## config.mk

```make
export PLATFORM = ihp-sg13g2
export DESIGN_NAME = sha1_pad
export DESIGN_NICKNAME = d
export VERILOG_FILES = /design/src/rtl/sha1_pad.sv
export SDC_FILE = /design/constraint.sdc
export NUM_CORES = 1
export LEC_CHECK = 0
export ABC_AREA = 1
export BUFFER_PORTS_ARGS = -buffer_cell sg13g2_buf_1
export CAP_MARGIN = 10
export CORE_MARGIN = 35
export CORE_UTILIZATION = 45
export CTS_BUF_LIST = sg13g2_buf_4
export CTS_CLUSTER_SIZE = 4
export DETAILED_ROUTE_END_ITERATION = 8
export HOLD_SLACK_MARGIN = 0.15
export PLACE_DENSITY = 0.73
export SLEW_MARGIN = 0
export SYNTH_ARGS = -nofsm -noshare
export SYNTH_HDL_FRONTEND = slang
export SYNTH_SLANG_ARGS = --single-unit
```

## constraint.sdc

```tcl
create_clock -name wb_clk_i -period 4.8 [get_ports wb_clk_i]
set_input_delay 0.24 -clock wb_clk_i [delete_from_list [all_inputs] [get_ports wb_clk_i]]
set_output_delay 0.24 -clock wb_clk_i [all_outputs]
set_load 0.02 [all_outputs]
```

## src/rtl/sha1_pad.sv

```systemverilog
// rtl/sha1_pad.sv - SHA-1 message padder: byte stream in, padded big-endian 32-bit words out
module sha1_pad (
  input  logic        wb_clk_i,
  input  logic        reset_n,
  input  logic        in_valid,
  output logic        in_ready,
  input  logic [7:0]  in_data,
  input  logic        in_keep,
  input  logic        in_last,
  output logic        out_valid,
  input  logic        out_ready,
  output logic [31:0] out_data,
  output logic [3:0]  out_idx,
  output logic        out_block_last,
  output logic        out_msg_last,
  output logic        overflow
);

  typedef enum logic [2:0] {S_DATA, S_PAD, S_ZERO, S_LEN_HI, S_LEN_LO} state_t;

  state_t      state_q;
  logic [31:0] acc_q;
  logic [1:0]  acc_cnt_q;
  logic [31:0] bytecnt_q;
  logic        overflow_q;
  logic [3:0]  idx_q;
  logic        extra_q;
  logic        out_valid_q;
  logic [31:0] out_data_q;
  logic [3:0]  out_idx_q;
  logic        out_msg_last_q;

  logic        load_ok;
  logic        accept;
  logic        fill;
  logic [2:0]  n_c;
  logic [31:0] word_c;
  logic        emit_en;
  logic [31:0] emit_word;
  logic        emit_last;

  assign load_ok  = !out_valid_q || out_ready;
  // A last beat always produces a word, so it needs room in the output register.
  assign in_ready = reset_n && (state_q == S_DATA) &&
                    (load_ok || (acc_cnt_q != 2'd3 && !in_last));
  assign accept   = in_valid && in_ready;
  assign n_c      = {1'b0, acc_cnt_q} + {2'b00, in_keep};
  assign fill     = accept && (n_c == 3'd4 || in_last);

  always_comb begin
    word_c = acc_q;
    if (in_keep) begin
      case (acc_cnt_q)
        2'd0:    word_c[31:24] = in_data;
        2'd1:    word_c[23:16] = in_data;
        2'd2:    word_c[15:8]  = in_data;
        default: word_c[7:0]   = in_data;
      endcase
    end
    if (in_last) begin
      case (n_c)
        3'd0:    word_c[31:24] = 8'h80;
        3'd1:    word_c[23:16] = 8'h80;
        3'd2:    word_c[15:8]  = 8'h80;
        3'd3:    word_c[7:0]   = 8'h80;
        default: ;
      endcase
    end
  end

  always_comb begin
    emit_en   = 1'b0;
    emit_word = 32'h0;
    emit_last = 1'b0;
    case (state_q)
      S_DATA:   begin emit_en = fill;    emit_word = word_c;                       end
      S_PAD:    begin emit_en = load_ok; emit_word = 32'h8000_0000;                end
      S_ZERO:   begin emit_en = load_ok; emit_word = 32'h0;                        end
      S_LEN_HI: begin emit_en = load_ok; emit_word = {29'b0, bytecnt_q[31:29]};    end
      S_LEN_LO: begin emit_en = load_ok; emit_word = {bytecnt_q[28:0], 3'b000};
                      emit_last = 1'b1;                                            end
      default:  ;
    endcase
  end

  always_ff @(posedge wb_clk_i or negedge reset_n) begin
    if (!reset_n) begin
      state_q        <= S_DATA;
      acc_q          <= 32'h0;
      acc_cnt_q      <= 2'd0;
      bytecnt_q      <= 32'h0;
      overflow_q     <= 1'b0;
      idx_q          <= 4'd0;
      extra_q        <= 1'b0;
      out_valid_q    <= 1'b0;
      out_data_q     <= 32'h0;
      out_idx_q      <= 4'd0;
      out_msg_last_q <= 1'b0;
    end else begin
      if (out_valid_q && out_ready) out_valid_q <= 1'b0;
      if (emit_en) begin
        out_valid_q    <= 1'b1;
        out_data_q     <= emit_word;
        out_idx_q      <= idx_q;
        out_msg_last_q <= emit_last;
        idx_q          <= idx_q + 4'd1;
      end
      case (state_q)
        S_DATA: if (accept) begin
          if (in_keep) begin
            if (&bytecnt_q) overflow_q <= 1'b1;
            else            bytecnt_q  <= bytecnt_q + 32'd1;
          end
          if (fill) begin
            acc_q     <= 32'h0;
            acc_cnt_q <= 2'd0;
            if (in_last) begin
              if (n_c == 3'd4) begin
                state_q <= S_PAD;
              end else begin
                state_q <= (idx_q == 4'd13) ? S_LEN_HI : S_ZERO;
                extra_q <= (idx_q == 4'd14);
              end
            end
          end else begin
            acc_q     <= word_c;
            acc_cnt_q <= n_c[1:0];
          end
        end
        S_PAD: if (load_ok) begin
          state_q <= (idx_q == 4'd13) ? S_LEN_HI : S_ZERO;
          extra_q <= (idx_q == 4'd14);
        end
        // extra_q marks a marker too late for the length: finish this block first.
        S_ZERO: if (load_ok) begin
          if (extra_q) begin
            if (idx_q == 4'd15) extra_q <= 1'b0;
          end else if (idx_q == 4'd13) begin
            state_q <= S_LEN_HI;
          end
        end
        S_LEN_HI: if (load_ok) state_q <= S_LEN_LO;
        S_LEN_LO: if (load_ok) begin
          state_q   <= S_DATA;
          bytecnt_q <= 32'h0;
          idx_q     <= 4'd0;
        end
        default: state_q <= S_DATA;
      endcase
    end
  end

  assign out_valid      = out_valid_q;
  assign out_data       = out_data_q;
  assign out_idx        = out_idx_q;
  assign out_block_last = (out_idx_q == 4'd15);
  assign out_msg_last   = out_msg_last_q;
  assign overflow       = overflow_q;

endmodule

```

## ihp-sg13g2_excerpts/config.mk

```make
# Some lines of ihp-sg13g2/config.mk
# A value set with ?= is a default, which the design's own settings replace.
export DONT_USE_CELLS += \
sg13g2_lgcp_1 \
sg13g2_sighold \
sg13g2_slgcp_1 \
sg13g2_dfrbp_2
export IO_PLACER_V ?= Metal2
export IO_PLACER_H ?= Metal3
export CORE_MARGIN ?= 17.5
export PLACE_DENSITY ?= 0.65
export MIN_ROUTING_LAYER    ?= Metal2
export MAX_ROUTING_LAYER    ?= Metal5
```

## ihp-sg13g2_excerpts/tech.lef

```lef
# Some lines of ihp-sg13g2/lef/sg13g2_tech.lef
LAYER Metal1
  TYPE ROUTING ;
  DIRECTION HORIZONTAL ;
  PITCH 0.42 ;
  WIDTH 0.16 ;
END Metal1
LAYER Metal2
  TYPE ROUTING ;
  DIRECTION VERTICAL ;
  PITCH 0.48 ;
  WIDTH 0.20 ;
END Metal2
LAYER Metal3
  TYPE ROUTING ;
  DIRECTION HORIZONTAL ;
  PITCH 0.42 ;
  WIDTH 0.20 ;
END Metal3
LAYER Metal4
  TYPE ROUTING ;
  DIRECTION VERTICAL ;
  PITCH 0.48 ;
  WIDTH 0.20 ;
END Metal4
LAYER Metal5
  TYPE ROUTING ;
  DIRECTION HORIZONTAL ;
  PITCH 0.42 ;
  WIDTH 0.20 ;
END Metal5
# Some lines of ihp-sg13g2/lef/sg13g2_stdcell.lef
SITE CoreSite
  CLASS CORE ;
  SIZE 0.48 BY 3.78 ;
END CoreSite
```

## ihp-sg13g2_excerpts/setRC.tcl

```tcl
# Some lines of ihp-sg13g2/setRC.tcl
# kohm/um and pF/um, for estimates until the routed wires are extracted.
set_layer_rc -layer Metal2 -resistance 2.53519E-03 -capacitance 1.69121E-04
set_layer_rc -layer Metal3 -resistance 1.54329E-03 -capacitance 1.82832E-04
set_layer_rc -layer Metal4 -resistance 6.31424E-04 -capacitance 1.66454E-04
set_layer_rc -layer Metal5 -resistance 6.84051E-04 -capacitance 8.57431E-05
set_wire_rc -signal -resistance 2.07259E-03 -capacitance 1.73072E-04
set_wire_rc -clock -resistance 2.48603E-03 -capacitance 1.44812E-04
```

## ihp-sg13g2_excerpts/cells.lib

```liberty
/* Parts of the Liberty data used for synthesis and timing (excerpt, values as in the source). It
   holds, for a selection of cell families, the type with the most instances after synthesis (run
   1). It also covers part of the worst setup path after synthesis (run 1). Some of that path's arcs
   have their delay table, with only the index points near the path's slews and loads. Further
   tables are examples, with their first few index points only. Other cells, attributes and tables
   are omitted. */
/* ihp-sg13g2/lib/sg13g2_stdcell_typ_1p20V_25C.lib */
library (sg13g2_stdcell_typ_1p20V_25C) {
  delay_model : table_lookup;
  capacitive_load_unit (1,pf);
  leakage_power_unit : "1pW";
  time_unit : "1ns";
  voltage_unit : "1V";
  input_threshold_pct_fall : 50;
  input_threshold_pct_rise : 50;
  nom_temperature : 25;
  nom_voltage : 1.2;
  output_threshold_pct_fall : 50;
  output_threshold_pct_rise : 50;
  slew_lower_threshold_pct_fall : 20;
  slew_lower_threshold_pct_rise : 20;
  slew_upper_threshold_pct_fall : 80;
  slew_upper_threshold_pct_rise : 80;
  operating_conditions (sg13g2_stdcell_typ_1p20V_25C) {
    process : 1;
    temperature : 25;
    voltage : 1.2;
  }
  lu_table_template (TIMING_DELAY_7x7ds1) {
    variable_1 : input_net_transition;
    variable_2 : total_output_net_capacitance;
  }
  power_lut_template (passive_POWER_7x1ds1) {
    variable_1 : input_transition_time;
  }
  cell (sg13g2_a21oi_1) {
    area : 9.072;
    cell_leakage_power : 114.477;
    pin (Y) {
      direction : "output";
      function : "!((A1*A2)+B1)";
      max_capacitance : 0.3;
    }
    pin (A1) {
      direction : "input";
      capacitance : 0.00301392;
      rise_capacitance : 0.00298592;
      fall_capacitance : 0.00304192;
    }
    pin (A2) {
      direction : "input";
      capacitance : 0.00304949;
      rise_capacitance : 0.00309582;
      fall_capacitance : 0.00300316;
    }
    pin (B1) {
      direction : "input";
      capacitance : 0.00287829;
      rise_capacitance : 0.0029488;
      fall_capacitance : 0.00280779;
    }
  }
  cell (sg13g2_buf_4) {
    area : 14.5152;
    pin (X) {
      direction : "output";
      function : "A";
      max_capacitance : 1.2;
      timing () {
        related_pin : "A";
        timing_sense : positive_unate;
        timing_type : combinational;
        cell_fall (TIMING_DELAY_7x7ds1) {
          index_1 ("0.0186, 0.0966, 0.174");
          index_2 ("0.001, 0.0936");
          values ( \
            "0.0624446, 0.126646", \
            "0.0998451, 0.165055", \
            "0.124525, 0.191821" \
          );
        }
      }
    }
    pin (A) {
      direction : "input";
      capacitance : 0.00370215;
      rise_capacitance : 0.0038592;
      fall_capacitance : 0.00354511;
    }
  }
  cell (sg13g2_dfrbpq_1) {
    area : 48.9888;
    cell_leakage_power : 510.516;
    pin (Q) {
      direction : "output";
      function : "IQ";
      max_capacitance : 0.3;
      timing () {
        related_pin : "CLK";
        timing_sense : non_unate;
        timing_type : rising_edge;
        cell_rise (TIMING_DELAY_7x7ds1) {
          index_1 ("0.0186, 0.0966");
          index_2 ("0.001, 0.0234");
          values ( \
            "0.156312, 0.221556", \
            "0.193883, 0.259702" \
          );
        }
      }
    }
    pin (CLK) {
      direction : "input";
      capacitance : 0.00276968;
      rise_capacitance : 0.00296935;
      fall_capacitance : 0.00253673;
      internal_power () {
        rise_power (passive_POWER_7x1ds1) {
          index_1 ("0.0186, 0.0966, 0.174");
          values ( \
            "0.0110468, 0.0106605, 0.0106869" \
          );
        }
      }
    }
    pin (D) {
      direction : "input";
      capacitance : 0.00141962;
      rise_capacitance : 0.00140953;
      fall_capacitance : 0.00142972;
    }
    pin (RESET_B) {
      direction : "input";
      capacitance : 0.00508666;
      rise_capacitance : 0.00509659;
      fall_capacitance : 0.00507838;
    }
    ff (IQ,IQN) {
      clear : "RESET_B'";
      clocked_on : "CLK";
      next_state : "D";
    }
  }
  cell (sg13g2_inv_1) {
    area : 5.4432;
    cell_leakage_power : 63.0032;
    pin (Y) {
      direction : "output";
      function : "!(A)";
      max_capacitance : 0.3;
    }
    pin (A) {
      direction : "input";
      capacitance : 0.00286745;
      rise_capacitance : 0.0029192;
      fall_capacitance : 0.00281571;
    }
  }
  cell (sg13g2_nand2_1) {
    area : 7.2576;
    cell_leakage_power : 81.2456;
    pin (Y) {
      direction : "output";
      function : "!(A*B)";
      max_capacitance : 0.3;
      timing () {
        related_pin : "A";
        timing_sense : negative_unate;
        timing_type : combinational;
        cell_rise (TIMING_DELAY_7x7ds1) {
          index_1 ("0.0966, 0.174");
          index_2 ("0.001, 0.0234");
          values ( \
            "0.0437056, 0.129513", \
            "0.0541793, 0.163308" \
          );
        }
      }
    }
    pin (A) {
      direction : "input";
      capacitance : 0.00288593;
      rise_capacitance : 0.00292764;
      fall_capacitance : 0.00284422;
    }
    pin (B) {
      direction : "input";
      capacitance : 0.00297812;
      rise_capacitance : 0.00309603;
      fall_capacitance : 0.0028602;
    }
  }
  cell (sg13g2_nand2_2) {
    area : 10.8864;
    pin (Y) {
      direction : "output";
      function : "!(A*B)";
      max_capacitance : 0.6;
      timing () {
        related_pin : "A";
        timing_sense : negative_unate;
        timing_type : combinational;
        cell_rise (TIMING_DELAY_7x7ds1) {
          index_1 ("0.0186, 0.0966");
          index_2 ("0.001, 0.0468, 0.078");
          values ( \
            "0.0204448, 0.0866931, 0.130066", \
            "0.0389719, 0.129352, 0.17423" \
          );
        }
      }
    }
    pin (A) {
      direction : "input";
      capacitance : 0.00559162;
      rise_capacitance : 0.00568422;
      fall_capacitance : 0.00549903;
    }
    pin (B) {
      direction : "input";
      capacitance : 0.00571313;
      rise_capacitance : 0.00595231;
      fall_capacitance : 0.00547395;
    }
  }
  cell (sg13g2_nand4_1) {
    area : 10.8864;
    pin (Y) {
      direction : "output";
      function : "!(A*B*C*D)";
      max_capacitance : 0.3;
      timing () {
        related_pin : "A";
        timing_sense : negative_unate;
        timing_type : combinational;
        cell_fall (TIMING_DELAY_7x7ds1) {
          index_1 ("0.0966, 0.174, 0.3294");
          index_2 ("0.001, 0.0234");
          values ( \
            "0.0832838, 0.269501", \
            "0.101703, 0.302745", \
            "0.128065, 0.362824" \
          );
        }
      }
    }
    pin (A) {
      direction : "input";
      capacitance : 0.00287103;
      rise_capacitance : 0.00290247;
      fall_capacitance : 0.00283958;
    }
    pin (B) {
      direction : "input";
      capacitance : 0.00301034;
      rise_capacitance : 0.00310698;
      fall_capacitance : 0.00291369;
    }
    pin (C) {
      direction : "input";
      capacitance : 0.00302907;
      rise_capacitance : 0.00313842;
      fall_capacitance : 0.00291972;
    }
    pin (D) {
      direction : "input";
      capacitance : 0.00299934;
      rise_capacitance : 0.00312127;
      fall_capacitance : 0.00287742;
    }
  }
  cell (sg13g2_nor2_1) {
    area : 7.2576;
    cell_leakage_power : 82.9235;
    pin (Y) {
      direction : "output";
      function : "!(A+B)";
      max_capacitance : 0.3;
    }
    pin (A) {
      direction : "input";
      capacitance : 0.00304068;
      rise_capacitance : 0.00301218;
      fall_capacitance : 0.00306918;
    }
    pin (B) {
      direction : "input";
      capacitance : 0.00291906;
      rise_capacitance : 0.00299277;
      fall_capacitance : 0.00284534;
    }
  }
  cell (sg13g2_nor3_2) {
    area : 16.3296;
    pin (Y) {
      direction : "output";
      function : "!(A+B+C)";
      max_capacitance : 0.6;
      timing () {
        related_pin : "C";
        timing_sense : negative_unate;
        timing_type : combinational;
        cell_rise (TIMING_DELAY_7x7ds1) {
          index_1 ("0.0186, 0.0966, 0.174, 0.3294");
          index_2 ("0.001, 0.0468");
          values ( \
            "0.0462979, 0.253526", \
            "0.0695274, 0.282839", \
            "0.0837911, 0.313448", \
            "0.103388, 0.372808" \
          );
        }
      }
    }
    pin (A) {
      direction : "input";
      capacitance : 0.00575969;
      rise_capacitance : 0.00569391;
      fall_capacitance : 0.00582547;
    }
    pin (B) {
      direction : "input";
      capacitance : 0.0057518;
      rise_capacitance : 0.00575015;
      fall_capacitance : 0.00575344;
    }
    pin (C) {
      direction : "input";
      capacitance : 0.00557185;
      rise_capacitance : 0.00574315;
      fall_capacitance : 0.00540054;
    }
  }
}
```

The excerpt's cells in the synthesized netlist (run 1)
- cells by type (cell type ; count ; total area (um^2)):
    nor2_1 ; 114 ; 827.4
    dfrbpq_1 ; 113 ; 5535.7
    inv_1 ; 94 ; 511.7
    nand2_1 ; 79 ; 573.4
    a21oi_1 ; 69 ; 626.0
    nand2_2 ; 62 ; 675.0
    nand4_1 ; 7 ; 76.2
    nor3_2 ; 6 ; 98.0
    buf_4 ; 1 ; 14.5
    types not in the excerpt (15) ; 228 ; 2152.4
    all cells ; 773 ; 11090.2

Cell delays on the worst setup path before layout (run 1)
Ideal clock, no wire load.
- path type: register -> register
- launch clock arrival: 0.0000 ns
- arcs (cell type ; timing arc ; transitions ; slew at the input (ns) ; fanout ; load (pF) ; arc delay (ns)):
    dfrbpq_1 ; CLK -> Q ; rise -> rise ; 0.0000 ; 5 ; 0.0210 ; 0.2055
    nand2_2 ; B -> Y ; rise -> fall ; 0.0939 ; 3 ; 0.0111 ; 0.0812
    nor3_2 ; C -> Y ; fall -> rise ; 0.0553 ; 4 ; 0.0118 ; 0.1069
    nand4_1 ; A -> Y ; rise -> fall ; 0.1139 ; 3 ; 0.0111 ; 0.1725
    nor3_2 ; C -> Y ; fall -> rise ; 0.1648 ; 4 ; 0.0118 ; 0.1360
    nand4_1 ; A -> Y ; rise -> fall ; 0.1287 ; 3 ; 0.0111 ; 0.1773
    nor3_2 ; C -> Y ; fall -> rise ; 0.1670 ; 4 ; 0.0118 ; 0.1365
    nand4_1 ; A -> Y ; rise -> fall ; 0.1290 ; 3 ; 0.0111 ; 0.1774
    nor3_2 ; C -> Y ; fall -> rise ; 0.1670 ; 4 ; 0.0118 ; 0.1365
    nand4_1 ; A -> Y ; rise -> fall ; 0.1290 ; 3 ; 0.0111 ; 0.1774
    nor3_2 ; C -> Y ; fall -> rise ; 0.1670 ; 4 ; 0.0118 ; 0.1365
    nand4_1 ; A -> Y ; rise -> fall ; 0.1290 ; 3 ; 0.0111 ; 0.1774
    nor3_2 ; C -> Y ; fall -> rise ; 0.1670 ; 4 ; 0.0118 ; 0.1365
    nand4_1 ; A -> Y ; rise -> fall ; 0.1290 ; 2 ; 0.0057 ; 0.1313
    nand2_1 ; A -> Y ; fall -> rise ; 0.1143 ; 1 ; 0.0029 ; 0.0540
    nand2_1 ; A -> Y ; rise -> fall ; 0.0415 ; 1 ; 0.0036 ; 0.0482
    buf_4 ; A -> X ; fall -> fall ; 0.0390 ; 6 ; 0.0190 ; 0.0847
    nand2_2 ; A -> Y ; fall -> rise ; 0.0301 ; 5 ; 0.0320 ; 0.0704
    buf_8 ; A -> X ; rise -> rise ; 0.0838 ; 10 ; 0.0568 ; 0.1096
    nand2_2 ; A -> Y ; rise -> fall ; 0.0438 ; 1 ; 0.0055 ; 0.0451
    nand2_2 ; A -> Y ; fall -> rise ; 0.0368 ; 1 ; 0.0014 ; 0.0254
- arrival: 2.5262 ns
- data required time: 4.6813 ns
- setup slack: 2.1551 ns

==> results of run 1 <==
## layout by cell type, fill, tap and decap left out, drive strengths merged, types with 3 or more instances in the layout
| cell type | instances |
|---|---|
| a22oi | 33 |
| nand4 | 7 |
| buf | 170 |
| nor2b | 10 |
| nand2 | 141 |
| dfrbpq | 113 |
| inv | 110 |
| a21oi | 69 |
| nand3 | 36 |
| o21ai | 57 |
| mux2 | 3 |
| nor3 | 45 |
| nor2 | 114 |
## what timing repair did
action | in CTS | in global routing
hold buffers | 2 | 0
endpoints found under the setup margin | 0 | 0
endpoints found under the hold margin | 2 | 0
## per-stage QoR
| step | instance area, um2 | setup WS [ns] | power (mW) |
|---|---|---|---|
| detailed placement | 11600 | 1.34 | 2.78 |
| finish | 12400 | 1.27 | 3.43 |
| global placement | 11600 | 1.52 | 2.76 |
| CTS | 12400 | 1.30 | 3.45 |
| floorplan | 11100 | 2.16 | 2.47 |
| global route | 12400 | 0.898 | 3.64 |
## worst paths after layout
kind	from	end	slack (ns)
worst max-delay path	bytecnt_q[0]$_DFFE_PN0P_	bytecnt_q[26]$_DFFE_PN0P_	1.27
worst min-delay path	in_last	acc_q[4]$_DFFE_PN0P_	0.18
worst max register to register	bytecnt_q[0]$_DFFE_PN0P_	bytecnt_q[26]$_DFFE_PN0P_	1.27
worst min register to register	overflow$_DFFE_PN0P_	overflow$_DFFE_PN0P_	0.28
max in group asynchronous	reset_n	acc_q[15]$_DFFE_PN0P_	3.51
min in group asynchronous	reset_n	out_data[18]$_DFFE_PN0P_	0.22
## state kept, by name, summed over array words and instances (netlist names)
signal        cells
out_valid         1
out_idx           4
state_q           3
acc_q            32
extra_q           1
out_msg_last      1
out_data         32
bytecnt_q        32
acc_cnt_q         2
overflow          1
idx_q             4
## worst reg2reg max path, stage delays in order (launching register included)
cell	delay (ns)
dfrbpq_1	0.24
nand2_2	0.09
nor3_2	0.13
nand4_1	0.21
nor3_2	0.17
nand4_1	0.21
nor3_2	0.16
nand4_1	0.22
nor3_2	0.17
nand4_1	0.20
nor3_2	0.16
nand4_1	0.22
nor3_2	0.17
nand4_1	0.15
nand2_1	0.06
nand2_1	0.16
nand2_2	0.13
buf_1	0.19
buf_1	0.25
nand2_2	0.09
nand2_2	0.03
## power groups by stage
stage / combinational, mW / sequential, mW / clock, mW
6_report: 0.959 / 1.81 / 0.662
2_1_floorplan: 0.587 / 1.88 / 0
5_1_grt: 1.09 / 1.83 / 0.721
3_3_place_gp: 0.952 / 1.81 / 0
4_1_cts: 0.973 / 1.81 / 0.665
3_5_place_dp: 0.963 / 1.82 / 0
## cells by family after synthesis
logic type / Yosys count / share of synthesized area
DFF: 113 / 0.499
xor gates and xnor gates: 1 / 0.00131
AOI/OAI and AO/OA: 162 / 0.139
muxes: 3 / 0.00491
and+or+nand+nor: 356 / 0.275
buffers and inverters: 138 / 0.0805
## routing by layer
metal / vias up / wire, um / part of all wire
Metal1: 2897 / - / -
Metal2: 2450 / 11800 / 0.51
Metal3: 131 / 10400 / 0.45
Metal4: 2 / 869 / 0.038
Metal5: - / 11 / 0.00048
## final cells by class
class | count | area, um2
flip-flops and latches | 113 | 5540
inverters | 95 | 519
clock inverters | 15 | 81.6
fillers | 1375 | 11200
multi-input cells | 522 | 4660
repair buffers | 123 | 911
clock buffers | 49 | 711
==> qor.yml, run 1 <==
pwr:
  p_sw_mw: 1.04
  clockPowerShare: 0.193
  internal_power_mw: 2.39
  power_switching_share: 0.304
  powerDensity_nw_per_um2: 276
  p_leak_nw: 752
  ir_worst_vdd_mv: 9.39
  power_frac_comb: 0.280
  p_seq_frac: 0.527
logic_synthesis:
  yosysTopAreaCellShare: 0.499
  ys_ff_latch: 113
  ys_types: 24
  avgSynthCellArea_um2: 14.3
  synth_commonest_cells: "nor2_1 (114), dfrbpq_1 (113), inv_1 (94)"
  yosys_warnings: 1
  synth.cell_area_um2: 11100
  yosys.area.top_type: "dfrbpq_1"
  synth_fp_nets: 787
  ys.flop_type: "dfrbpq_1"
  syn_inst: 773
  yosysMostFrequentCell: "nor2_1"
  synthTopCellsByArea: "dfrbpq_1 (50%), nor2_1 (7.5%), nand2_2 (6.1%), a21oi_1 (5.6%), nand2_1 (5.2%)"
  yosysSeqAreaShare: 0.499
floorplanning:
  die_area_um2: 51500
  die_x_um: 227
  initial_core_util: 0.469
  rows: 40
  dieHeight_um: 227
  core_area_um2: 23700
  nWellTaps: 0
  boundaryPins: 55
run:
  maxCapViolCount: 0
worst_setup_path:
  arrival_ns: 3.80
  crit_cells: 20
  crit_required_ns: 5.07
  critPathMaxStageDelay_ns: 0.25
  slowest_stage: "buf_1"
  path_buf_inv: 2
  start_kind: "flop"
  end_kind: "flop"
  r2r_cells: 20
  critPathMaxFanout: 8
  crit_type: "reg2reg"
  path_delay_family: "simple AND/OR/NAND/NOR gates"
  cp_cell_sequence: "nand2_2 > nor3_2 > nand4_1 > nor3_2 > nand4_1 > nor3_2 > nand4_1 > nor3_2 > nand4_1 > nor3_2 > nand4_1 > nor3_2 > nand4_1 > nand2_1 > nand2_1 > nand2_2 > buf_1 > buf_1 > nand2_2 > nand2_2"
route:
  drt_first_pass_iters: 4
  drt_wl_total_um: 23100
  viasPerCell: 5.98
  post_drt_wl_per_cell_um: 25.2
  drc: 0
  drtIter0Drc: 273
  vias: 5480
  antenna_left: 0
sta:
  period_share: 0.736
  slew_viol_final: 0
  drv_fanout: 1
  worst_pin_slew_ns: 0.346
  skew_ns: 0.0155
  hold_ws_ns: 0.183
  setup_tns_ns: 0
  hold_viol_final: 0
  rsz0062_at_grt: "no"
  relSlewSlack: 0.862
  max_freq_mhz: 283
  min_period_ns: 3.53
  setup_viol: 0
clock_tree:
  ctsRootBufferMaster: "buf_4"
  cts_buffers: 49
  clock_sinks: 113
  cts_tree: "built"
  cts_max_level: 5
  clock_latency_ns: 0.40
  clk_pin_slew_ns: 0.04
  postCtsSetupBuffers: 0
  cts_buffer_depth: 3
  cts_resized: 0
grt:
  busiest_layer: "Metal2"
  antenna_found_initial: 0
  grt_pass1_vias: 5556
  grt.overflow.total: 0
  metal4_usage: 0.000999
  metal2_usage: 0.146
  grt_usage: 0.0600
  grt_use_metal3: 0.0980
  grt_max_degree: 17
  grt_pass1_wl_um: 35900
placed_design:
  place_congestion: 0.486
  numPortBuffers: 54
  place_inst: 851
  dp_hpwl_um: 17800
run_status:
  status: "finished with violations"
  violations: "fanout limit"
cells_and_area:
  finalCoreUtilization: 0.525
  diodes: 0
  final_cells: 917
  layout-drive-gt1-share: 0.129
  fin_nets: 918
  area_growth_pct: 12.0
min_path:
  hold_depth: 4
  hold_path.class: "in2reg"
No activity file was read; power rests on OpenSTA's default activity.
==> run 2, diff against run 1 <==
==> constraint.sdc (replaced) <==
create_clock -name wb_clk_i -period 3.63 [get_ports wb_clk_i]
set_input_delay 0.1815 -clock wb_clk_i [delete_from_list [all_inputs] [get_ports wb_clk_i]]
set_output_delay 0.1815 -clock wb_clk_i [all_outputs]
set_load 0.02 [all_outputs]
==> run 2 against run 1 <==
The run still ends with fanout limit unresolved. Utilization rose by 0.74 points. Clock-buffer cell count did not move. Global-route usage fell by 0.080 points. First-iteration DRC count rose by 14%. Worst setup slack got worse by 1.0 ns. Critical path type unchanged. Critical endpoint is now bytecnt_q[28]$_DFFE_PN0P_.
==> qor.yml, run 2 (synthesized netlist as in run 1, its figures left out) <==
cells_and_area:
  diodes: 0
  layout_commonest_cell: "buf_1"
  layout.cells.most_common_list: "buf_1 (136), nor2_1 (114), dfrbpq_1 (113)"
  fin_nets: 938
  area_growth_pct: 13.6
  layout-drive-gt1-share: 0.128
clock_tree:
  cts_tree: "built"
  cts_buffer_depth: 3
  clock_sinks: 113
  cts_buffers: 49
  clk_pin_slew_ns: 0.04
  ctsRootBufferMaster: "buf_4"
  cts_max_level: 5
  clock_latency_ns: 0.40
placed_design:
  place_congestion: 0.486
  dp_hpwl_um: 17400
  numPortBuffers: 54
pwr:
  p_leak_nw: 743
  ir_worst_vdd_mv: 5.42
  powerDensity_nw_per_um2: 361
  power_mw: 4.54
min_path:
  hold_path.class: "in2reg"
  hold_depth: 5
floorplanning:
  initial_core_util: 0.469
  die_x_um: 227
  rows: 40
  dieHeight_um: 227
  core_area_um2: 23700
  die_area_um2: 51500
  boundaryPins: 55
  nWellTaps: 0
route:
  metal2_length_um: 11700
  metal4_length_um: 807
  antenna_left: 0
  drc: 0
  post_drt_wl_per_cell_um: 24.6
  drtIter0Drc: 310
  wl_metal3_um: 10500
  viasPerCell: 5.94
  drt_first_pass_iters: 5
  vias: 5569
  drt_wl_total_um: 23000
sta:
  drv_fanout: 1
  period_share: 0.931
  worst_pin_slew_ns: 0.441
  relSlewSlack: 0.824
  min_period_ns: 3.38
  setup_tns_ns: 0
  slew_viol_final: 0
  max_freq_mhz: 296
  hold_viol_final: 0
  skew_ns: 0.0143
  hold_ws_ns: 0.172
  setup_viol: 0
worst_setup_path:
  end_kind: "flop"
  crit_required_ns: 3.90
  start_kind: "flop"
  r2r_cells: 27
  crit_type: "reg2reg"
  arrival_ns: 3.65
  critPathMaxFanout: 5
grt:
  grt_usage: 0.0592
  antenna_found_initial: 0
  grt_pass1_wl_um: 35500
  grt_pass1_vias: 5516
  grt.overflow.total: 0
  grt_max_degree: 17
run_status:
  status: "finished with violations"
  violations: "fanout limit"
run:
  maxCapViolCount: 0
==> run 2: changes by cell type in the layout (fill, tap and decap cells not counted) <==
cell / before / now
dlygate4sd3_1: 2 / 5
buf_1: 121 / 136
buf_2: 0 / 2
==> run 2: layout make-up <==
type | instances | area, um2
fill | 1363 | 11100
timing repair buffer | 143 | 1090
sequential | 113 | 5540
clock inverter | 15 | 81.6
inverter | 95 | 519
clock buffer | 49 | 711
multi-input combinational | 522 | 4660
==> run 2: worst paths after layout <==
check	startpoint	endpoint	slack (ns)
worst max register to register	bytecnt_q[0]$_DFFE_PN0P_	bytecnt_q[28]$_DFFE_PN0P_	0.25
worst max-delay path	bytecnt_q[0]$_DFFE_PN0P_	bytecnt_q[28]$_DFFE_PN0P_	0.25
max in group asynchronous	reset_n	acc_q[27]$_DFFE_PN0P_	1.97
min in group asynchronous	reset_n	out_data[16]$_DFFE_PN0P_	0.51
worst min-delay path	in_data[4]	acc_q[20]$_DFFE_PN0P_	0.17
worst min register to register	overflow$_DFFE_PN0P_	overflow$_DFFE_PN0P_	0.29
==> run 2: stage by stage <==
| step | cell area, um2 | utilization | setup WS, ns | std cells |
|---|---|---|---|---|
| floorplan | 11100 | - | 0.985 | 773 |
| global placement | 11600 | 0.491 | 0.480 | 855 |
| detailed placement | 11600 | 0.491 | 0.340 | 855 |
| CTS | 12500 | 0.528 | 0.312 | 923 |
| global route | 12600 | 0.532 | -0.0471 | 937 |
| finish | 12600 | 0.532 | 0.249 | 937 |
==> run 2: routing by layer <==
layer	global-route usage	share of wire	vias up
Metal4	0	0.035	0
Metal5	0	0	-
Metal1	-	-	2929
Metal3	0.0980	0.45	150
Metal2	0.143	0.51	2490
==> run 2: worst max-delay path, cell delays in order, from the launching register on <==
cell      delay [ns]
dfrbpq_1        0.25
nand2_2         0.09
nor3_2          0.13
nand4_1         0.19
nor3_2          0.16
nand4_1         0.20
nor3_2          0.17
nand4_1         0.23
nor3_2          0.16
nand4_1         0.22
nor3_2          0.16
nand4_1         0.12
buf_2           0.11
buf_1           0.07
buf_1           0.06
buf_1           0.06
buf_1           0.06
buf_1           0.07
buf_1           0.08
buf_1           0.07
buf_1           0.06
buf_1           0.07
buf_1           0.07
nor2_1          0.09
nor2_1          0.05
nor3_1          0.09
nand3_1         0.11
nand2_2         0.05
==> run 2: where the power goes <==
group	switching, mW	internal (mW)
logic	0.873	0.404
registers	0.137	2.25
clock network	0.372	0.503
==> run 2: repair_timing <==
action,CTS,global route
hold endpoints to repair,4,3
endpoints found under the setup margin,0,21
gates resized for setup,0,1
hold buffers,4,1
setup buffers,0,13
